## src/rtl/seg7_reader.sv

```systemverilog
// Seven-segment bus receiver: synchronizes, debounces and classifies a segment pattern into hex/blank/error.
// Optional build macro SEG7_READER_ALT_GLYPH_EN also accepts the alternate 7 (0x27) and 9 (0x67) glyphs.
module seg7_reader #(
    parameter int SYNC_DEPTH    = 2,
    parameter int STABLE_CYCLES = 1000,
    parameter bit ACTIVE_LOW    = 1'b1
) (
    input  logic       clk,
    input  logic       n_rst,
    input  logic [6:0] i_seg,
    output logic [3:0] o_hex,
    output logic       o_valid,
    output logic       o_blank,
    output logic       o_error,
    output logic       o_update
);

    localparam int               CNT_W     = $clog2(STABLE_CYCLES + 1);
    localparam logic [6:0]       OFF_LEVEL = ACTIVE_LOW ? 7'h7F : 7'h00;
    localparam logic [CNT_W-1:0] CNT_LAST  = CNT_W'(STABLE_CYCLES - 1);

    localparam logic [0:0] ST_SETTLE = 1'b0;
    localparam logic [0:0] ST_LOCKED = 1'b1;

    generate
        if (SYNC_DEPTH < 2) begin : g_bad_sync
            $error("seg7_reader: SYNC_DEPTH must be at least 2");
        end
        if (STABLE_CYCLES < 1) begin : g_bad_stable
            $error("seg7_reader: STABLE_CYCLES must be at least 1");
        end
    endgenerate

    logic [SYNC_DEPTH-1:0][6:0] sync_q;
    logic [6:0]                 s;
    logic [6:0]                 candidate;
    logic [CNT_W-1:0]           counter;
    logic [0:0]                 state;

    logic       cls_valid;
    logic       cls_blank;
    logic       cls_error;
    logic [3:0] cls_hex;
    logic [3:0] next_hex;
    logic       changed;

    // Reset parks the chain at the "all off" level so the bus reads blank, not garbage.
    always_ff @(posedge clk or negedge n_rst) begin
        if (!n_rst) begin
            sync_q <= {SYNC_DEPTH{OFF_LEVEL}};
        end else begin
            sync_q <= {sync_q[SYNC_DEPTH-2:0], i_seg};
        end
    end

    assign s = sync_q[SYNC_DEPTH-1] ^ {7{ACTIVE_LOW}};

    always_comb begin
        cls_valid = 1'b0;
        cls_blank = 1'b0;
        cls_hex   = 4'h0;
        case (candidate)
            7'h3F: begin cls_valid = 1'b1; cls_hex = 4'h0; end
            7'h06: begin cls_valid = 1'b1; cls_hex = 4'h1; end
            7'h5B: begin cls_valid = 1'b1; cls_hex = 4'h2; end
            7'h4F: begin cls_valid = 1'b1; cls_hex = 4'h3; end
            7'h66: begin cls_valid = 1'b1; cls_hex = 4'h4; end
            7'h6D: begin cls_valid = 1'b1; cls_hex = 4'h5; end
            7'h7D: begin cls_valid = 1'b1; cls_hex = 4'h6; end
            7'h07: begin cls_valid = 1'b1; cls_hex = 4'h7; end
            7'h7F: begin cls_valid = 1'b1; cls_hex = 4'h8; end
            7'h6F: begin cls_valid = 1'b1; cls_hex = 4'h9; end
            7'h77: begin cls_valid = 1'b1; cls_hex = 4'hA; end
            7'h7C: begin cls_valid = 1'b1; cls_hex = 4'hB; end
            7'h39: begin cls_valid = 1'b1; cls_hex = 4'hC; end
            7'h5E: begin cls_valid = 1'b1; cls_hex = 4'hD; end
            7'h79: begin cls_valid = 1'b1; cls_hex = 4'hE; end
            7'h71: begin cls_valid = 1'b1; cls_hex = 4'hF; end
`ifdef SEG7_READER_ALT_GLYPH_EN
            7'h27: begin cls_valid = 1'b1; cls_hex = 4'h7; end
            7'h67: begin cls_valid = 1'b1; cls_hex = 4'h9; end
`endif
            7'h00: cls_blank = 1'b1;
            default: cls_blank = 1'b0;
        endcase
    end

    assign cls_error = !cls_valid && !cls_blank;
    // Blank and error commits keep the last good digit on o_hex.
    assign next_hex  = cls_valid ? cls_hex : o_hex;
    assign changed   = {cls_valid, cls_blank, cls_error, next_hex}
                       != {o_valid, o_blank, o_error, o_hex};

    always_ff @(posedge clk or negedge n_rst) begin
        if (!n_rst) begin
            candidate <= 7'h00;
            counter   <= '0;
            state     <= ST_SETTLE;
            o_hex     <= 4'h0;
            o_valid   <= 1'b0;
            o_blank   <= 1'b0;
            o_error   <= 1'b0;
            o_update  <= 1'b0;
        end else begin
            o_update <= 1'b0;
            // A changed sample always wins, even on the edge that would have committed.
            if (s != candidate) begin
                candidate <= s;
                counter   <= '0;
                state     <= ST_SETTLE;
            end else if (state == ST_SETTLE) begin
                if (counter == CNT_LAST) begin
                    state    <= ST_LOCKED;
                    o_hex    <= next_hex;
                    o_valid  <= cls_valid;
                    o_blank  <= cls_blank;
                    o_error  <= cls_error;
                    o_update <= changed;
                end else begin
                    counter <= counter + CNT_W'(1);
                end
            end
        end
    end

endmodule

```

## config.mk

```make
export PLATFORM = asap7
export DESIGN_NAME = seg7_reader
export DESIGN_NICKNAME = d
export VERILOG_FILES = /design/src/rtl/seg7_reader.sv
export SDC_FILE = /design/constraint.sdc
export NUM_CORES = 1
export LEC_CHECK = 0
export ABC_CLOCK_PERIOD_IN_PS = 870
export BUFFER_PORTS_ARGS = -buffer_cell BUFx2_ASAP7_75t_R
export CAP_MARGIN = 20
export CORE_MARGIN = 1.5
export CORE_UTILIZATION = 40
export CORNER = TC
export DETAILED_ROUTE_END_ITERATION = 6
export MAX_ROUTING_LAYER = M5
export SKIP_LAST_GASP = 1
export SYNTH_ARGS = -nofsm -noshare
export SYNTH_HDL_FRONTEND = slang
export SYNTH_SLANG_ARGS = --single-unit
```

## constraint.sdc

```tcl
# times in ps, capacitances in fF
create_clock -name clk -period 870 [get_ports clk]
set_input_delay 43.5 -clock clk [delete_from_list [all_inputs] [get_ports clk]]
set_output_delay 43.5 -clock clk [all_outputs]
set_load 2 [all_outputs]
```

## asap7_excerpts/config.mk

```make
# Excerpt of asap7/config.mk
# A value set with ?= is a default, which the design's own settings replace.
export DONT_USE_CELLS          = *x1p*_ASAP7* *xp*_ASAP7*
export DONT_USE_CELLS          += SDF* ICG*
export IO_PLACER_H             ?= M4
export IO_PLACER_V             ?= M5
export MIN_ROUTING_LAYER       ?= M2
export MIN_CLK_ROUTING_LAYER   ?= M4
export MAX_ROUTING_LAYER       ?= M7
```

## asap7_excerpts/tech.lef

```lef
# Excerpt of asap7/lef/asap7_tech_1x_201209.lef
LAYER M1
  TYPE ROUTING ;
  DIRECTION VERTICAL ;
  PITCH 0.036 ;
  WIDTH 0.018 ;
END M1
LAYER M2
  TYPE ROUTING ;
  DIRECTION HORIZONTAL ;
  WIDTH 0.018 ;
  PITCH 0.045 0.036 ;
END M2
LAYER M3
  TYPE ROUTING ;
  DIRECTION VERTICAL ;
  PITCH 0.036 ;
  WIDTH 0.018 ;
END M3
LAYER M4
  TYPE ROUTING ;
  DIRECTION HORIZONTAL ;
  PITCH 0.048 ;
  WIDTH 0.024 ;
END M4
LAYER M5
  TYPE ROUTING ;
  DIRECTION VERTICAL ;
  PITCH 0.048 ;
  WIDTH 0.024 ;
END M5
LAYER M6
  TYPE ROUTING ;
  DIRECTION HORIZONTAL ;
  PITCH 0.064 ;
  WIDTH 0.032 ;
END M6
LAYER M7
  TYPE ROUTING ;
  DIRECTION VERTICAL ;
  PITCH 0.064 ;
  WIDTH 0.032 ;
  TYPE ROUTING ;
  DIRECTION VERTICAL ;
END M7
# Excerpt of asap7/lef/asap7sc7p5t_28_R_1x_220121a.lef
SITE asap7sc7p5t
  CLASS CORE ;
  SIZE 0.054 BY 0.270 ;
END asap7sc7p5t
```

## asap7_excerpts/setRC.tcl

```tcl
# Excerpt of asap7/setRC.tcl
# Resistance in kohm and capacitance in fF, per um of wire. Final timing uses extracted values instead.
set_layer_rc -layer M2 -resistance 4.62311E-02 -capacitance 1.84542E-01
set_layer_rc -layer M3 -resistance 3.63251E-02 -capacitance 1.53955E-01
set_layer_rc -layer M4 -resistance 2.03083E-02 -capacitance 1.89434E-01
set_layer_rc -layer M5 -resistance 1.93005E-02 -capacitance 1.71593E-01
set_layer_rc -layer M6 -resistance 1.18619E-02 -capacitance 1.76146E-01
set_layer_rc -layer M7 -resistance 1.25311E-02 -capacitance 1.47030E-01
set_wire_rc -signal -resistance 3.23151E-02 -capacitance 1.73323E-01
set_wire_rc -clock -resistance 5.13971E-02 -capacitance 1.44549E-01
```

## asap7_excerpts/cells.lib

```liberty
/* An excerpt, not the whole library; the values are those that the flow read. It holds, for a
   selection of cell families, the type with the most total area after synthesis of the first run.
   Some cells of the worst setup path after synthesis of the first run are included. Some of that
   path's arcs have their delay table, with only the index points near the path's slews and loads.
   Units and nominal conditions, the same in each file, are given once. Everything else is left out.
   */
/* asap7/lib/NLDM/asap7sc7p5t_INVBUF_RVT_TT_nldm_220122.lib.gz */
library (asap7sc7p5t_INVBUF_RVT_TT_nldm_211120) {
  delay_model : table_lookup;
  capacitive_load_unit (1,ff);
  leakage_power_unit : "1pW";
  time_unit : "1ps";
  voltage_unit : "1V";
  nom_temperature : 25;
  nom_voltage : 0.7;
  operating_conditions (PVT_0P7V_25C) {
    process : 1;
    temperature : 25;
    voltage : 0.7;
  }
  lu_table_template (delay_template_7x7_x1) {
    variable_1 : input_net_transition;
    variable_2 : total_output_net_capacitance;
  }
  cell (BUFx6f_ASAP7_75t_R) {
    area : 0.1458;
    pin (Y) {
      direction : output;
      function : "A";
      max_capacitance : 184.32;
      timing () {
        related_pin : "A";
        timing_sense : positive_unate;
        timing_type : combinational;
        cell_fall (delay_template_7x7_x1) {
          index_1 ("10, 20");
          index_2 ("5.76, 11.52");
          values ( \
            "19.9362, 23.7036", \
            "23.4789, 27.2467" \
          );
        }
      }
    }
    pin (A) {
      direction : input;
      capacitance : 1.20287;
    }
  }
  cell (INVx1_ASAP7_75t_R) {
    area : 0.04374;
    leakage_power () {
      value : 51.1588;
    }
    pin (Y) {
      direction : output;
      function : "!A";
      max_capacitance : 46.08;
    }
    pin (A) {
      direction : input;
      capacitance : 0.619928;
    }
  }
}
/* asap7/lib/NLDM/asap7sc7p5t_OA_RVT_TT_nldm_211120.lib.gz */
library (asap7sc7p5t_OA_RVT_TT_nldm_211120) {
  lu_table_template (delay_template_7x7_x1) {
    variable_1 : input_net_transition;
    variable_2 : total_output_net_capacitance;
  }
  cell (OA21x2_ASAP7_75t_R) {
    area : 0.10206;
    pin (Y) {
      direction : output;
      function : "(A1 * B) + (A2 * B)";
      max_capacitance : 92.16;
      timing () {
        related_pin : "A1";
        timing_sense : positive_unate;
        timing_type : combinational;
        cell_fall (delay_template_7x7_x1) {
          index_1 ("10, 20");
          index_2 ("1.44, 2.88, 5.76");
          values ( \
            "25.1168, 28.5936, 34.3381", \
            "27.6404, 31.1131, 36.8611" \
          );
        }
      }
    }
    pin (A1) {
      direction : input;
      capacitance : 0.554684;
    }
    pin (A2) {
      direction : input;
      capacitance : 0.584891;
    }
    pin (B) {
      direction : input;
      capacitance : 0.572654;
    }
  }
}
/* asap7/lib/NLDM/asap7sc7p5t_SEQ_RVT_TT_nldm_220123.lib */
library (asap7sc7p5t_SEQ_RVT_TT_nldm_220123) {
  lu_table_template (delay_template_7x7) {
    variable_1 : input_net_transition;
    variable_2 : total_output_net_capacitance;
  }
  cell (DFFASRHQNx1_ASAP7_75t_R) {
    area : 0.37908;
    leakage_power () {
      value : 288.555;
    }
    pin (QN) {
      direction : output;
      function : "IQN";
      max_capacitance : 46.08;
      timing () {
        related_pin : "CLK";
        timing_sense : non_unate;
        timing_type : rising_edge;
        cell_rise (delay_template_7x7) {
          index_1 ("5, 10");
          index_2 ("1.44, 2.88, 5.76");
          values ( \
            "56.4726, 65.0016, 79.1087", \
            "58.1956, 66.7304, 80.8384" \
          );
        }
      }
    }
    pin (CLK) {
      direction : input;
      capacitance : 0.462899;
    }
    pin (D) {
      direction : input;
      capacitance : 0.561679;
    }
    pin (RESETN) {
      direction : input;
      capacitance : 0.73979;
    }
    pin (SETN) {
      direction : input;
      capacitance : 1.07945;
    }
    ff (IQN,IQNN) {
      clear : "!SETN";
      clocked_on : "CLK";
      next_state : "!D";
      preset : "!RESETN";
    }
  }
}
/* asap7/lib/NLDM/asap7sc7p5t_SIMPLE_RVT_TT_nldm_211120.lib.gz */
library (asap7sc7p5t_SIMPLE_RVT_TT_nldm_211120) {
  lu_table_template (delay_template_7x7_x1) {
    variable_1 : input_net_transition;
    variable_2 : total_output_net_capacitance;
  }
  cell (AND3x1_ASAP7_75t_R) {
    area : 0.08748;
    leakage_power () {
      value : 100.76;
    }
    pin (Y) {
      direction : output;
      function : "(A * B * C)";
      max_capacitance : 46.08;
    }
    pin (A) {
      direction : input;
      capacitance : 0.589755;
    }
    pin (B) {
      direction : input;
      capacitance : 0.553015;
    }
    pin (C) {
      direction : input;
      capacitance : 0.55229;
    }
  }
  cell (NOR2x1_ASAP7_75t_R) {
    area : 0.08748;
    leakage_power () {
      value : 82.0628;
    }
    pin (Y) {
      direction : output;
      function : "(!A * !B)";
      max_capacitance : 46.08;
    }
    pin (A) {
      direction : input;
      capacitance : 1.00136;
    }
    pin (B) {
      direction : input;
      capacitance : 1.01718;
    }
  }
  cell (NOR3x2_ASAP7_75t_R) {
    area : 0.2916;
    pin (Y) {
      direction : output;
      function : "(!A * !B * !C)";
      max_capacitance : 92.16;
      timing () {
        related_pin : "B";
        timing_sense : negative_unate;
        timing_type : combinational;
        cell_fall (delay_template_7x7_x1) {
          index_1 ("10, 20");
          index_2 ("1.44, 2.88");
          values ( \
            "12.3146, 14.8671", \
            "15.594, 18.2347" \
          );
        }
      }
    }
    pin (A) {
      direction : input;
      capacitance : 2.66285;
    }
    pin (B) {
      direction : input;
      capacitance : 2.60414;
    }
    pin (C) {
      direction : input;
      capacitance : 2.40228;
    }
  }
  cell (OR4x1_ASAP7_75t_R) {
    area : 0.10206;
    pin (Y) {
      direction : output;
      function : "(A) + (B) + (C) + (D)";
      max_capacitance : 46.08;
      timing () {
        related_pin : "A";
        timing_sense : positive_unate;
        timing_type : combinational;
        cell_fall (delay_template_7x7_x1) {
          index_1 ("5, 10, 20");
          index_2 ("0.72, 1.44");
          values ( \
            "31.7586, 35.8419", \
            "32.5444, 36.6141", \
            "34.8746, 38.9533" \
          );
        }
      }
    }
    pin (A) {
      direction : input;
      capacitance : 0.596175;
    }
    pin (B) {
      direction : input;
      capacitance : 0.551855;
    }
    pin (C) {
      direction : input;
      capacitance : 0.547777;
    }
    pin (D) {
      direction : input;
      capacitance : 0.567232;
    }
  }
  cell (XOR2x2_ASAP7_75t_R) {
    area : 0.16038;
    leakage_power () {
      value : 239.295;
    }
    pin (Y) {
      direction : output;
      function : "(A * !B) + (!A * B)";
      max_capacitance : 92.16;
    }
    pin (A) {
      direction : input;
      capacitance : 0.920837;
    }
    pin (B) {
      direction : input;
      capacitance : 0.972031;
    }
  }
}
```

* Yosys cells after proc, flatten, opt, wreduce, memory -nomap -nowiden
Index checks and enable logic that the tools add are counted.
Storage, ports and cells: flip-flop bits (word level) 40, input bits 9, output and inout port bits 8, logic and storage cells 55
Operators by class: add/sub/neg operators 1, equality and inequality tests 21, mux-type cells 13, bitwise logic cells 3, reductions and logical operators 7
Operators with widths (count):
- 7-bit == test (second input constant) | 12
- 4-bit case mux with 15 select lines | 1
- 10-bit two-way mux | 3
- 16-bit OR reduction | 1
- 7-bit by 3-bit == test with 1-bit output (second input constant) | 2
- 7-bit by 6-bit == test with 1-bit output (second input constant) | 2
- 7-bit != test | 2
- 10-bit by 1-bit adder with 10-bit output (second input constant) | 1
- 10-bit == test (second input constant) | 1
- 1-bit two-way mux | 8
- 7-bit logical NOT | 1
- 7-bit inverter | 1
- 4-bit two-way mux | 1
- 3-bit AND reduction | 1
- 1-bit logical NOT | 2
- 2-bit by 1-bit != test with 1-bit output (second input constant) | 1
- 2-bit != test (second input constant) | 1
- 1-bit inverter | 2
- 2-bit AND reduction | 1
- 1-bit logical AND | 1

* Depth between registers and ports, before layout
Gate-level depths: netlist of the first run.
depth after elaboration 9, mapped depth 9

* Least setup slack after synthesis of the first run
Ideal clock, no wire load.
path kind flip-flop to flip-flop, start point register candidate[4], end point register o_update, setup time 27.9 ps, data arrival time 299.8 ps, data required time 842.1 ps, slack 542.2 ps, cell stages (with the launch flop) 10, buffers on the path 2, clock period less this slack 327.8 ps, cells stage by stage DFFASRHQNx1 > BUFx12f > NOR3x2 > OA211x2 > OA21x2 > OR4x1 > BUFx6f > OA211x2 > OA211x2 > OAI22x1
Between the ends: cells in the longest elaborated chain, start to end 9, elaborated cells on any way between the ends 30
RTL lines:
- start: declaration | line 36 | logic [6:0] candidate;
- start signal: assignment | line 108 | candidate <= s;
- 7-bit == test (tied with other cells) | line 62 | case (candidate)
- 16-bit OR reduction (no line)
- 1-bit two-way mux | line 62
- 1-bit logical NOT | line 88 | assign cls_error = !cls_valid && !cls_blank;
- 1-bit logical AND | line 88
- 7-bit != test | line 92 | != {o_valid, o_blank, o_error, o_hex};
- 1-bit two-way mux | line 112 | if (counter == CNT_LAST) begin
- 1-bit two-way mux | line 111 | end else if (state == ST_SETTLE) begin
- 1-bit two-way mux (*) | line 107 | if (s != candidate) begin
- end signal: assignment | line 118 | o_update <= changed;
- end: declaration | line 15 | output logic o_update
Every way passes the cells marked *; elsewhere a longest branch is shown, timed or not. A chain may end at the register's enable or synchronous reset.

* Worst setup path after layout of the first run
Ends and elaborated chain as after synthesis.

* The excerpt's cells in the synthesized netlist of the first run
Instances and area:
- DFFASRHQNx1 | count 40, area 15.163 µm²
- XOR2x2 | count 10, area 1.604 µm²
- INVx1 | count 27, area 1.181 µm²
- NOR2x1 | count 12, area 1.050 µm²
- AND3x1 | count 10, area 0.875 µm²
- OA21x2 | count 8, area 0.816 µm²
- BUFx6f | count 4, area 0.583 µm²
- OR4x1 | count 4, area 0.408 µm²
- NOR3x2 | count 1, area 0.292 µm²
- types not in the excerpt (26) | count 81, area 8.865 µm²
- total | count 197, area 30.837 µm²

* Worst setup path after synthesis of the first run, arc by arc
Ideal clock, no wire load.
Launch: path kind flip-flop to flip-flop, clock arrival at the launching flip-flop 0.0 ps
Arcs:
- DFFASRHQNx1 | pins CLK -> QN, edges rise -> rise, slew at the input 0.0 ps, fanout 1, load 2.34 fF, arc delay 60.1 ps, output arrival 60.1 ps
- BUFx12f | pins A -> Y, edges rise -> rise, slew at the input 34.5 ps, fanout 10, load 8.65 fF, arc delay 25.0 ps, output arrival 85.1 ps
- NOR3x2 | pins B -> Y, edges rise -> fall, slew at the input 12.4 ps, fanout 4, load 1.81 fF, arc delay 13.8 ps, output arrival 98.9 ps
- OA211x2 | pins B -> Y, edges fall -> fall, slew at the input 17.6 ps, fanout 1, load 0.55 fF, arc delay 36.9 ps, output arrival 135.8 ps
- OA21x2 | pins A1 -> Y, edges fall -> fall, slew at the input 12.5 ps, fanout 3, load 2.49 fF, arc delay 28.3 ps, output arrival 164.1 ps
- OR4x1 | pins A -> Y, edges fall -> fall, slew at the input 14.9 ps, fanout 1, load 1.20 fF, arc delay 36.4 ps, output arrival 200.5 ps
- BUFx6f | pins A -> Y, edges fall -> fall, slew at the input 17.5 ps, fanout 8, load 5.84 fF, arc delay 22.6 ps, output arrival 223.1 ps
- OA211x2 | pins A1 -> Y, edges fall -> fall, slew at the input 11.4 ps, fanout 1, load 0.49 fF, arc delay 30.6 ps, output arrival 253.8 ps
- OA211x2 | pins A1 -> Y, edges fall -> fall, slew at the input 12.3 ps, fanout 1, load 0.98 fF, arc delay 32.2 ps, output arrival 286.0 ps
- OAI22x1 | pins B1 -> Y, edges fall -> rise, slew at the input 14.0 ps, fanout 1, load 0.56 fF, arc delay 13.9 ps, output arrival 299.8 ps
End of the path: data arrival time 299.8 ps, data required time 842.1 ps, slack 542.2 ps

==> results of run 1 <==
## layout make-up
type / instances / share of cell area
clock inverters: 3 / 0.00782
inverters: 27 / 0.0333
multi-input cells: 112 / 0.357
repair buffers: 30 / 0.0617
flip-flops and latches: 40 / 0.428
tie cells: 40 / 0.0494
clock buffers: 5 / 0.0103
well taps: 64 / 0.0527
## worst register-to-register path, stage delays in order, from the launching register on
cell	delay, ps
DFFASRHQNx1	106
XOR2x2	52
AND4x1	30
AND4x1	61
INVx1	25
OR3x1	55
AO21x1	35
OAI22x1	13
## synthesized netlist by cell type (all sizes together) (6+ instances only)
cell type	number
XOR2	10
AO21	6
DFFASRHQN	40
INV	27
NAND2	7
AND2	9
AND3	10
OA21	8
OR3	9
BUF	17
NOR2	12
## timing repair
| action | in CTS | in global routing |
|---|---|---|
| setup buffers | 0 | 0 |
| hold buffers | 14 | 0 |
| hold endpoints to repair | 7 | 0 |
| setup endpoints to repair | 0 | 0 |
## power groups by stage
stage	sequential (uW)	clock (uW)	combinational, uW
after floorplan	39.4	0	8.67
after global placement	40.8	0	7.65
after detailed placement	40.8	0	7.68
after CTS	39.5	28.2	8.70
after global routing	39.6	30.0	9.27
final	39.5	27.6	8.71
## per-layer routing
metal / wire (um) / share of wire / GRT usage
M2: 174 / 0.39 / 0.0851
M3: 239 / 0.53 / 0.0932
M4: 25 / 0.055 / 0.0116
M5: 11 / 0.024 / 0.0123
M6: 0 / 0 / -
M7: 0 / 0 / -
## cell families (layout without fill, tap and decap cells)
logic type,Yosys count,count (layout)
compound gates,29,29
simple gates,69,69
flops,40,40
xor+xnor,14,14
other cells,1,40
buf+inv,44,65
## through the flow
stage	hold slack (ps)	instances	utilization
after global routing	8.62	321	0.469
after floorplan	16.8	236	-
after detailed placement	47.2	299	0.447
after global placement	46.8	299	0.447
after CTS	11.9	321	0.469
final	14.0	321	0.469
## cell usage in the layout, fill, tap and decap left out, types with 3 or more instances in the layout
| cell type | netlist | layout |
|---|---|---|
| AND5x1 | 5 | 5 |
| XOR2x2 | 10 | 10 |
| AND3x1 | 10 | 10 |
| AND4x1 | 4 | 4 |
| NOR2x1 | 12 | 12 |
| NAND2x1 | 7 | 7 |
| OA21x2 | 8 | 8 |
| OA211x2 | 5 | 5 |
| AND2x2 | 9 | 9 |
| DFFASRHQNx1 | 40 | 40 |
| NOR3x1 | 3 | 3 |
| AO21x1 | 5 | 5 |
| TIEHIx1 | 1 | 40 |
| INVx1 | 27 | 27 |
| OR4x1 | 4 | 4 |
| OR2x2 | 3 | 3 |
| OR3x1 | 9 | 9 |
| XNOR2x2 | 4 | 4 |
| OAI22x1 | 3 | 3 |
| BUFx2 | 8 | 35 |
## sequential cells by signal, indices dropped and copies added, names as in the netlist
register / flops
o_blank: 1
candidate: 7
o_update: 1
o_hex: 4
o_valid: 1
sync_q: 14
o_error: 1
state: 1
counter: 10
## how the worst min path moves through the flow
stage	start	endpoint	slack, ps
finish	i_seg[0]	sync_q[0]$_DFF_PN1_	14
global route	i_seg[1]	sync_q[1]$_DFF_PN1_	9
CTS	i_seg[2]	sync_q[2]$_DFF_PN1_	12
floorplan	n_rst	sync_q[0]$_DFF_PN1_	17
detailed placement	sync_q[1]$_DFF_PN1_	sync_q[8]$_DFF_PN1_	47
global placement	sync_q[3]$_DFF_PN1_	sync_q[10]$_DFF_PN1_	47
==> impl_metrics.ini, run 1 <==
[place]
gp_congestion = 0.583
placedInstanceArea_um2 = 33.8
io_buffers = 16
pre_cts_slack_ps = 478
place_hpwl_um = 337

[clock_tree]
clock-sinks = 40
root_buffer = BUFx2
cts_tree = done
htreeDepth = 2
cts_buffers = 5
clock_path_buffers = 2
clk_latency_ps = 55
clkTransAtPathRegs_ps = 42
cts_resized = 0

[power]
p_per_area_nw_per_um2 = 2140
netSwitchingPower_uw = 26.6
sequentialPowerShare = 0.521
power_uw = 75.7
vdd_ir_drop_max_uv = 621
p_leak_uw = 0.0243
swShare = 0.351
cell_internal_pwr_uw = 49.1
pwr-share-comb = 0.115
clock_power_share = 0.364

[drt]
vias = 1857
drt_iter0_drc = 35
totalWireLength_um = 451
drc_errors = 0
antenna_left = 0
routedWlPerCell_um = 1.40
first_pass_iters = 2
via_per_inst = 5.79

[timing]
finalCritPeriodShare = 0.457
setup_viol = 0
fin_skew_ps = 6.01
min_period_ps = 398
worst_slack_ps = 472
rsz0062_at_grt = false
slew_violations = 0
max_slew_margin = 0.362
hold_viol_final = 0
worst_pin_slew_ps = 204
fmax_mhz = 2520
final.setup.tns_ps = 0

[yosys]
synth_cell_type_count = 35
synth_warnings = 1
synth_area_leaders = DFFASRHQNx1, XOR2x2, INVx1, NOR2x1, AND3x1
avgSynthCellArea_um2 = 0.157
yosysTopAreaCell = DFFASRHQNx1
yosys.area_share.xor_xnor = 0.0728
synth_top_cell_area_share = 0.492
synthAdderAreaFrac = 0
yosys.area_share.simple = 0.221
synthArstFlopShare = 1.00
synth_seq_cells = 40
netlist_instances = 197
synth_ff_type = DFFASRHQNx1
synth_comb_area_leader = simple AND/OR/NAND/NOR gates
synth_compound_gate_area_share = 0.116
syn-cell-area_um2 = 30.8
synth.yosys.seq_area_share = 0.492

[floorplan]
ios = 17
core_region_area_um2 = 75.6
dieArea_um2 = 139
initial_utilization = 0.408
rows = 32
die_h_um = 11.8
die-width_um = 11.8

[worst_setup_path]
crit_type = flop to flop
required_ps = 905
crit_start = candidate[4]$_DFFE_PN0P_
crit_top_cell = AND4x1
cp.buffers_inverters = 1
slowest_stage = DFFASRHQNx1
reg2regPathDepth = 7
timing.rr.end = o_update$_DFF_PN0_
path_delay_family = simple AND/OR/NAND/NOR gates
critPathCaptureType = flop
ff2ff_setup_slack_ps = 472
endpoint = o_update$_DFF_PN0_
crit_path_start_kind = flop
crit_arrival_ps = 432
path_depth = 7
reg2reg_from = candidate[4]$_DFFE_PN0P_
crit_path_max_incr_delay_ps = 106
worstPathMaxFanout = 12
crit_chain = XOR2x2 -> AND4x1 -> AND4x1 -> INVx1 -> OR3x1 -> AO21x1 -> OAI22x1

[final_layout]
drive_above_1_share = 0.327
fin_nets = 265
fillers = 417
seqCellArea_um2 = 15.2
final_area_um2 = 35.4
multi_input_area_um2 = 12.6
diodes = 0
syn2layout_area_growth_pct = 14.9

[min_path]
hold_path.class = input port to flop
min_path_cells = 3

[flow_run]
cap_violations = 0

[grt]
grt_usage = 0.0545
grt_pass1_wl_um = 771
grt_pass1_vias = 1797
grt_max_degree = 41
grt_overflow = 0

[status]
outcome = completed
Note: power is estimated with default switching activity, not from simulation.
==> run 2: changes to the inputs <==
--- a/config.mk
+++ b/config.mk
@@ -5,7 +5,7 @@
 export SDC_FILE = /design/constraint.sdc
 export NUM_CORES = 1
 export LEC_CHECK = 0
-export ABC_CLOCK_PERIOD_IN_PS = 870
+export ABC_CLOCK_PERIOD_IN_PS = 410
 export BUFFER_PORTS_ARGS = -buffer_cell BUFx2_ASAP7_75t_R
 export CAP_MARGIN = 20
 export CORE_MARGIN = 1.5
==> constraint.sdc (replaced) <==
# times in ps, capacitances in fF
create_clock -name clk -period 410 [get_ports clk]
set_input_delay 20.5 -clock clk [delete_from_list [all_inputs] [get_ports clk]]
set_output_delay 20.5 -clock clk [all_outputs]
set_load 2 [all_outputs]
==> run 2 against run 1 <==
- global-route usage is 0.47 points higher
- core utilization is 1.5 points higher
- final cell count rose by 4.0%
- power grew 120%
- critical path depth unchanged
- flip-flop and latch count did not move
- design area grew 3.1%
- sequential power grew 110%
==> impl_metrics.ini, run 2 (synthesis results as in run 1) <==
[worst_setup_path]
worstPathMaxFanout = 8
crit_path_start_kind = flop
crit_arrival_ps = 409
critPathCaptureType = flop
crit_type = flop to flop
required_ps = 446

[final_layout]
multi_input_area_um2 = 12.6
top_regs = sync_q: 14 flops, counter: 10 flops, candidate: 7 flops
layout.cells.non_filler = 334
final_common_cell = BUFx2
syn2layout_area_growth_pct = 18.5
seqCellArea_um2 = 15.2
drive_above_1_share = 0.359
diodes = 0
largest_reg_flops = 14
fin_nets = 278
layout_common_cells = BUFx2, DFFASRHQNx1, TIEHIx1
fillers = 426
largest_register = sync_q

[timing]
fin_skew_ps = 4.88
rsz0062_at_grt = false
setup_viol = 0
final.setup.tns_ps = 0
max_slew_margin = 0.361
hold_viol_final = 0
min_period_ps = 373
worst_pin_slew_ps = 205
slew_violations = 0
finalCritPeriodShare = 0.910
fmax_mhz = 2680

[drt]
vias = 1959
antenna_left = 0
first_pass_iters = 4
drt_iter0_drc = 45
via_per_inst = 5.87
drc_errors = 0
totalWireLength_um = 480
routedWlPerCell_um = 1.44

[clock_tree]
root_buffer = BUFx2
cts_buffers = 5
cts_resized = 0
clk_latency_ps = 55
cts_setup_buffers = 0
clkTransAtPathRegs_ps = 39
clock-sinks = 40
htreeDepth = 2
cts_tree = done
clock_path_buffers = 2

[grt]
grt_max_degree = 41
grt_usage = 0.0592
grt_pass1_vias = 1864
grt_pass1_wl_um = 825
grt_overflow = 0

[power]
p_leak_uw = 0.0256
p_per_area_nw_per_um2 = 4640
vdd_ir_drop_max_uv = 1720

[floorplan]
rows = 32
initial_utilization = 0.408
die_h_um = 11.8
dieArea_um2 = 139
core_region_area_um2 = 75.6
ios = 17
die-width_um = 11.8

[place]
place_hpwl_um = 350
gp_congestion = 0.612
io_buffers = 16
dp.cells = 304

[status]
outcome = completed

[min_path]
hold_path.class = input port to async pin

[flow_run]
cap_violations = 0
run 2: cell count changes in the layout (fill, tap and decap cells not counted):
cell    before  now
BUFx3        0    5
BUFx10       0    1
INVx6        1    0
BUFx2       35   43
run 2: final cells by class:
class	instances	share of cell area
Timing Repair Buffer	43	0.0878
Multi-Input combinational cell	112	0.346
Clock buffer	6	0.0156
Sequential cell	40	0.415
Tie cell	40	0.0479
Tap cell	64	0.0511
Clock inverter	2	0.00439
Inverter	27	0.0323
run 2: metal layers:
layer	vias up	global-route usage	wire length (um)
M5	0	0.0171	15
M7	-	-	0
M2	1118	0.0935	185
M3	75	0.0966	248
M1	754	-	-
M6	0	-	0
M4	12	0.0140	31
run 2: worst paths after layout:
check / startpoint / to / slack (ps) / cells after the start
max: candidate[6]$_DFFE_PN0P_ / o_update$_DFF_PN0_ / 37 / 7
min: n_rst / o_valid$_DFFE_PN0P_ / 7 / 2
max reg2reg: candidate[6]$_DFFE_PN0P_ / o_update$_DFF_PN0_ / 37 / 7
min reg2reg: sync_q[3]$_DFF_PN1_ / sync_q[10]$_DFF_PN1_ / 41 / 1
max in group asynchronous: n_rst / sync_q[5]$_DFF_PN1_ / 306 / 2
min in group clk: i_seg[5] / sync_q[5]$_DFF_PN1_ / 9 / 4
run 2: what timing repair did:
action,4_1_cts,5_1_grt
hold buffers,22,0
setup endpoints to repair,0,0
endpoints found under the hold margin,16,0
run 2: through the flow:
step | worst slack, ps | utilization | hold WS [ps] | area [um2] | total power [uW]
2_1_floorplan | 82.2 | - | -6.17 | 32.5 | 102
3_3_place_gp | 49.4 | 0.453 | 25.9 | 34.2 | 104
3_5_place_dp | 43.7 | 0.453 | 26.0 | 34.2 | 104
4_1_cts | 37.5 | 0.483 | 6.72 | 36.5 | 171
5_1_grt | 26.0 | 0.483 | 4.17 | 36.5 | 176
6_report | 37.1 | 0.483 | 6.62 | 36.5 | 170
run 2: critical path, stage by stage, from the launching register on:
cell and delay (ps):
DFFASRHQNx1 101, XOR2x2 47, AND4x1 29, AND4x1 52, INVx1 21, OR3x1 54
AO21x1 34, OAI22x1 13
run 2: report_power, final:
group / total, uW / switching, uW / internal [uW]
registers: 82.7 / 3.49 / 79.2
logic: 21.9 / 11.7 / 10.2
clock network: 64.9 / 40.0 / 24.8
total: 170 / 55.3 / 114
==> run 3: changes to the inputs <==
==> constraint.sdc (replaced) <==
# times in ps, capacitances in fF
create_clock -name clk -period 410 [get_ports clk]
set_input_delay 82 -clock clk [delete_from_list [all_inputs] [get_ports clk]]
set_output_delay 82 -clock clk [all_outputs]
set_load 2 [all_outputs]
==> run 3 against run 2 <==
- critical path depth did not move
- design area fell by 4.4%
- final cell count shrank 6.6%
- die area unchanged
- sequential share of layout area rose by 1.9 points
- core utilization decreased by 2.1 points
- first-iteration DRC count up 18%
- largest cell class unchanged
- combinational power decreased by 15%
- highest routed layer unchanged
==> impl_metrics.ini, run 3 (synthesis results as in run 1) <==
[place]
io_buffers = 16
gp_congestion = 0.617
dp.cells = 305
place_hpwl_um = 354

[worst_setup_path]
crit_path_start_kind = flop
slowest_stage = DFFASRHQNx1
crit_top_cell = AND4x1
worstPathMaxFanout = 10
crit_path_max_incr_delay_ps = 99
critPathCaptureType = flop
required_ps = 444
crit_type = flop to flop
crit_arrival_ps = 404
crit_chain = XOR2x2 -> AND4x1 -> AND4x1 -> INVx1 -> OR3x1 -> AO21x1 -> OAI22x1

[final_layout]
fillers = 408
diodes = 0
layout_common_cells = DFFASRHQNx1, TIEHIx1, INVx1
largest_register = sync_q
drive_above_1_share = 0.302
largest_reg_flops = 14
syn2layout_area_growth_pct = 13.3
top_regs = sync_q: 14 flops, counter: 10 flops, candidate: 7 flops
layout.cells.non_filler = 312
fin_nets = 257

[flow_run]
cap_violations = 0

[floorplan]
die_h_um = 11.8
initial_utilization = 0.408
rows = 32
ios = 17
dieArea_um2 = 139
core_region_area_um2 = 75.6
die-width_um = 11.8

[power]
p_leak_uw = 0.0241
vdd_ir_drop_max_uv = 1250
p_per_area_nw_per_um2 = 4640

[timing]
hold_viol_final = 0
rsz0062_at_grt = false
worst_pin_slew_ps = 150
fmax_mhz = 2700
slew_violations = 0
setup_viol = 0
min_period_ps = 370
fin_skew_ps = 4.74
final.setup.tns_ps = 0
max_slew_margin = 0.531
finalCritPeriodShare = 0.903

[drt]
route.m4.wl_um = 27
first_pass_iters = 2
wl_m2_um = 187
routedWlPerCell_um = 1.47
via_per_inst = 5.75
antenna_left = 0
dr_wl_m3_um = 230
drt_iter0_drc = 53
vias = 1794
totalWireLength_um = 459
drc_errors = 0

[grt]
grt_max_degree = 30
grt_pass1_wl_um = 772
grt_usage = 0.0555
grt_overflow = 0
grt_pass1_vias = 1674

[clock_tree]
clock_path_buffers = 2
htreeDepth = 2
root_buffer = BUFx2
clkTransAtPathRegs_ps = 34
cts_tree = done
cts_resized = 0
cts_buffers = 5
clock-sinks = 40
cts_setup_buffers = 0
cts_hold_buf = 0
clk_latency_ps = 53

[min_path]
hold_path.class = input port to flop

[status]
outcome = completed
-- run 3: report_power, final --
group,total [uW],switching [uW],internal (uW)
combinational,18.7,10.9,7.73
clock,60.5,35.5,25.0
sequential,82.8,3.44,79.4
-- run 3: area by class of cell --
class | count | area (um2) | area share
flip-flops and latches | 40 | 15.2 | 0.434
multi-input cells | 112 | 12.6 | 0.362
well taps | 64 | 1.87 | 0.0534
tie cells | 40 | 1.75 | 0.0501
repair buffers | 22 | 1.69 | 0.0484
inverters | 27 | 1.18 | 0.0338
clock buffers | 7 | 0.642 | 0.0184
-- run 3: path summary, 6_finish.rpt --
kind                            slack (ps)  cells after the start                      from                     end
worst min register to register          41                      1       sync_q[3]$_DFF_PN1_    sync_q[10]$_DFF_PN1_
worst min-delay path                    24                      1                  i_seg[2]     sync_q[2]$_DFF_PN1_
max in group asynchronous              279                      2                     n_rst  counter[5]$_DFFE_PN0P_
min in group asynchronous               47                      1                     n_rst  counter[4]$_DFFE_PN0P_
worst max register to register          40                      7  candidate[3]$_DFFE_PN0P_      o_update$_DFF_PN0_
worst max-delay path                    40                      7  candidate[3]$_DFFE_PN0P_      o_update$_DFF_PN0_
-- run 3: layer usage --
layer | part of all wire | GRT usage | vias up
M1 | - | - | 711
M2 | 0.41 | 0.0936 | 1012
M3 | 0.50 | 0.0843 | 58
M4 | 0.059 | 0.0143 | 13
M5 | 0.031 | 0.0162 | 0
M6 | 0 | - | 0
M7 | 0 | - | -
-- run 3: worst max-delay path, delay by kind of cell, from the launching register on --
family / cells / cell delay [ps]
AND/OR/NAND/NOR: 3 / 136
AO/OA/AOI/OAI: 2 / 47
flip-flops: 1 / 99
buffers and inverters: 1 / 21
XOR/XNOR: 1 / 47
-- run 3: stage by stage --
stage / util / setup WS (ps) / cell area (um2) / hold WS, ps / total power (uW)
after floorplan: - / 82.2 / 32.5 / 46.6 / 102
after global placement: 0.454 / 48.6 / 34.3 / 46.7 / 104
after detailed placement: 0.454 / 44.5 / 34.3 / 47.2 / 104
after CTS: 0.462 / 40.3 / 34.9 / 22.0 / 163
after global routing: 0.462 / 28.7 / 34.9 / 18.3 / 168
final: 0.462 / 39.9 / 34.9 / 23.6 / 162
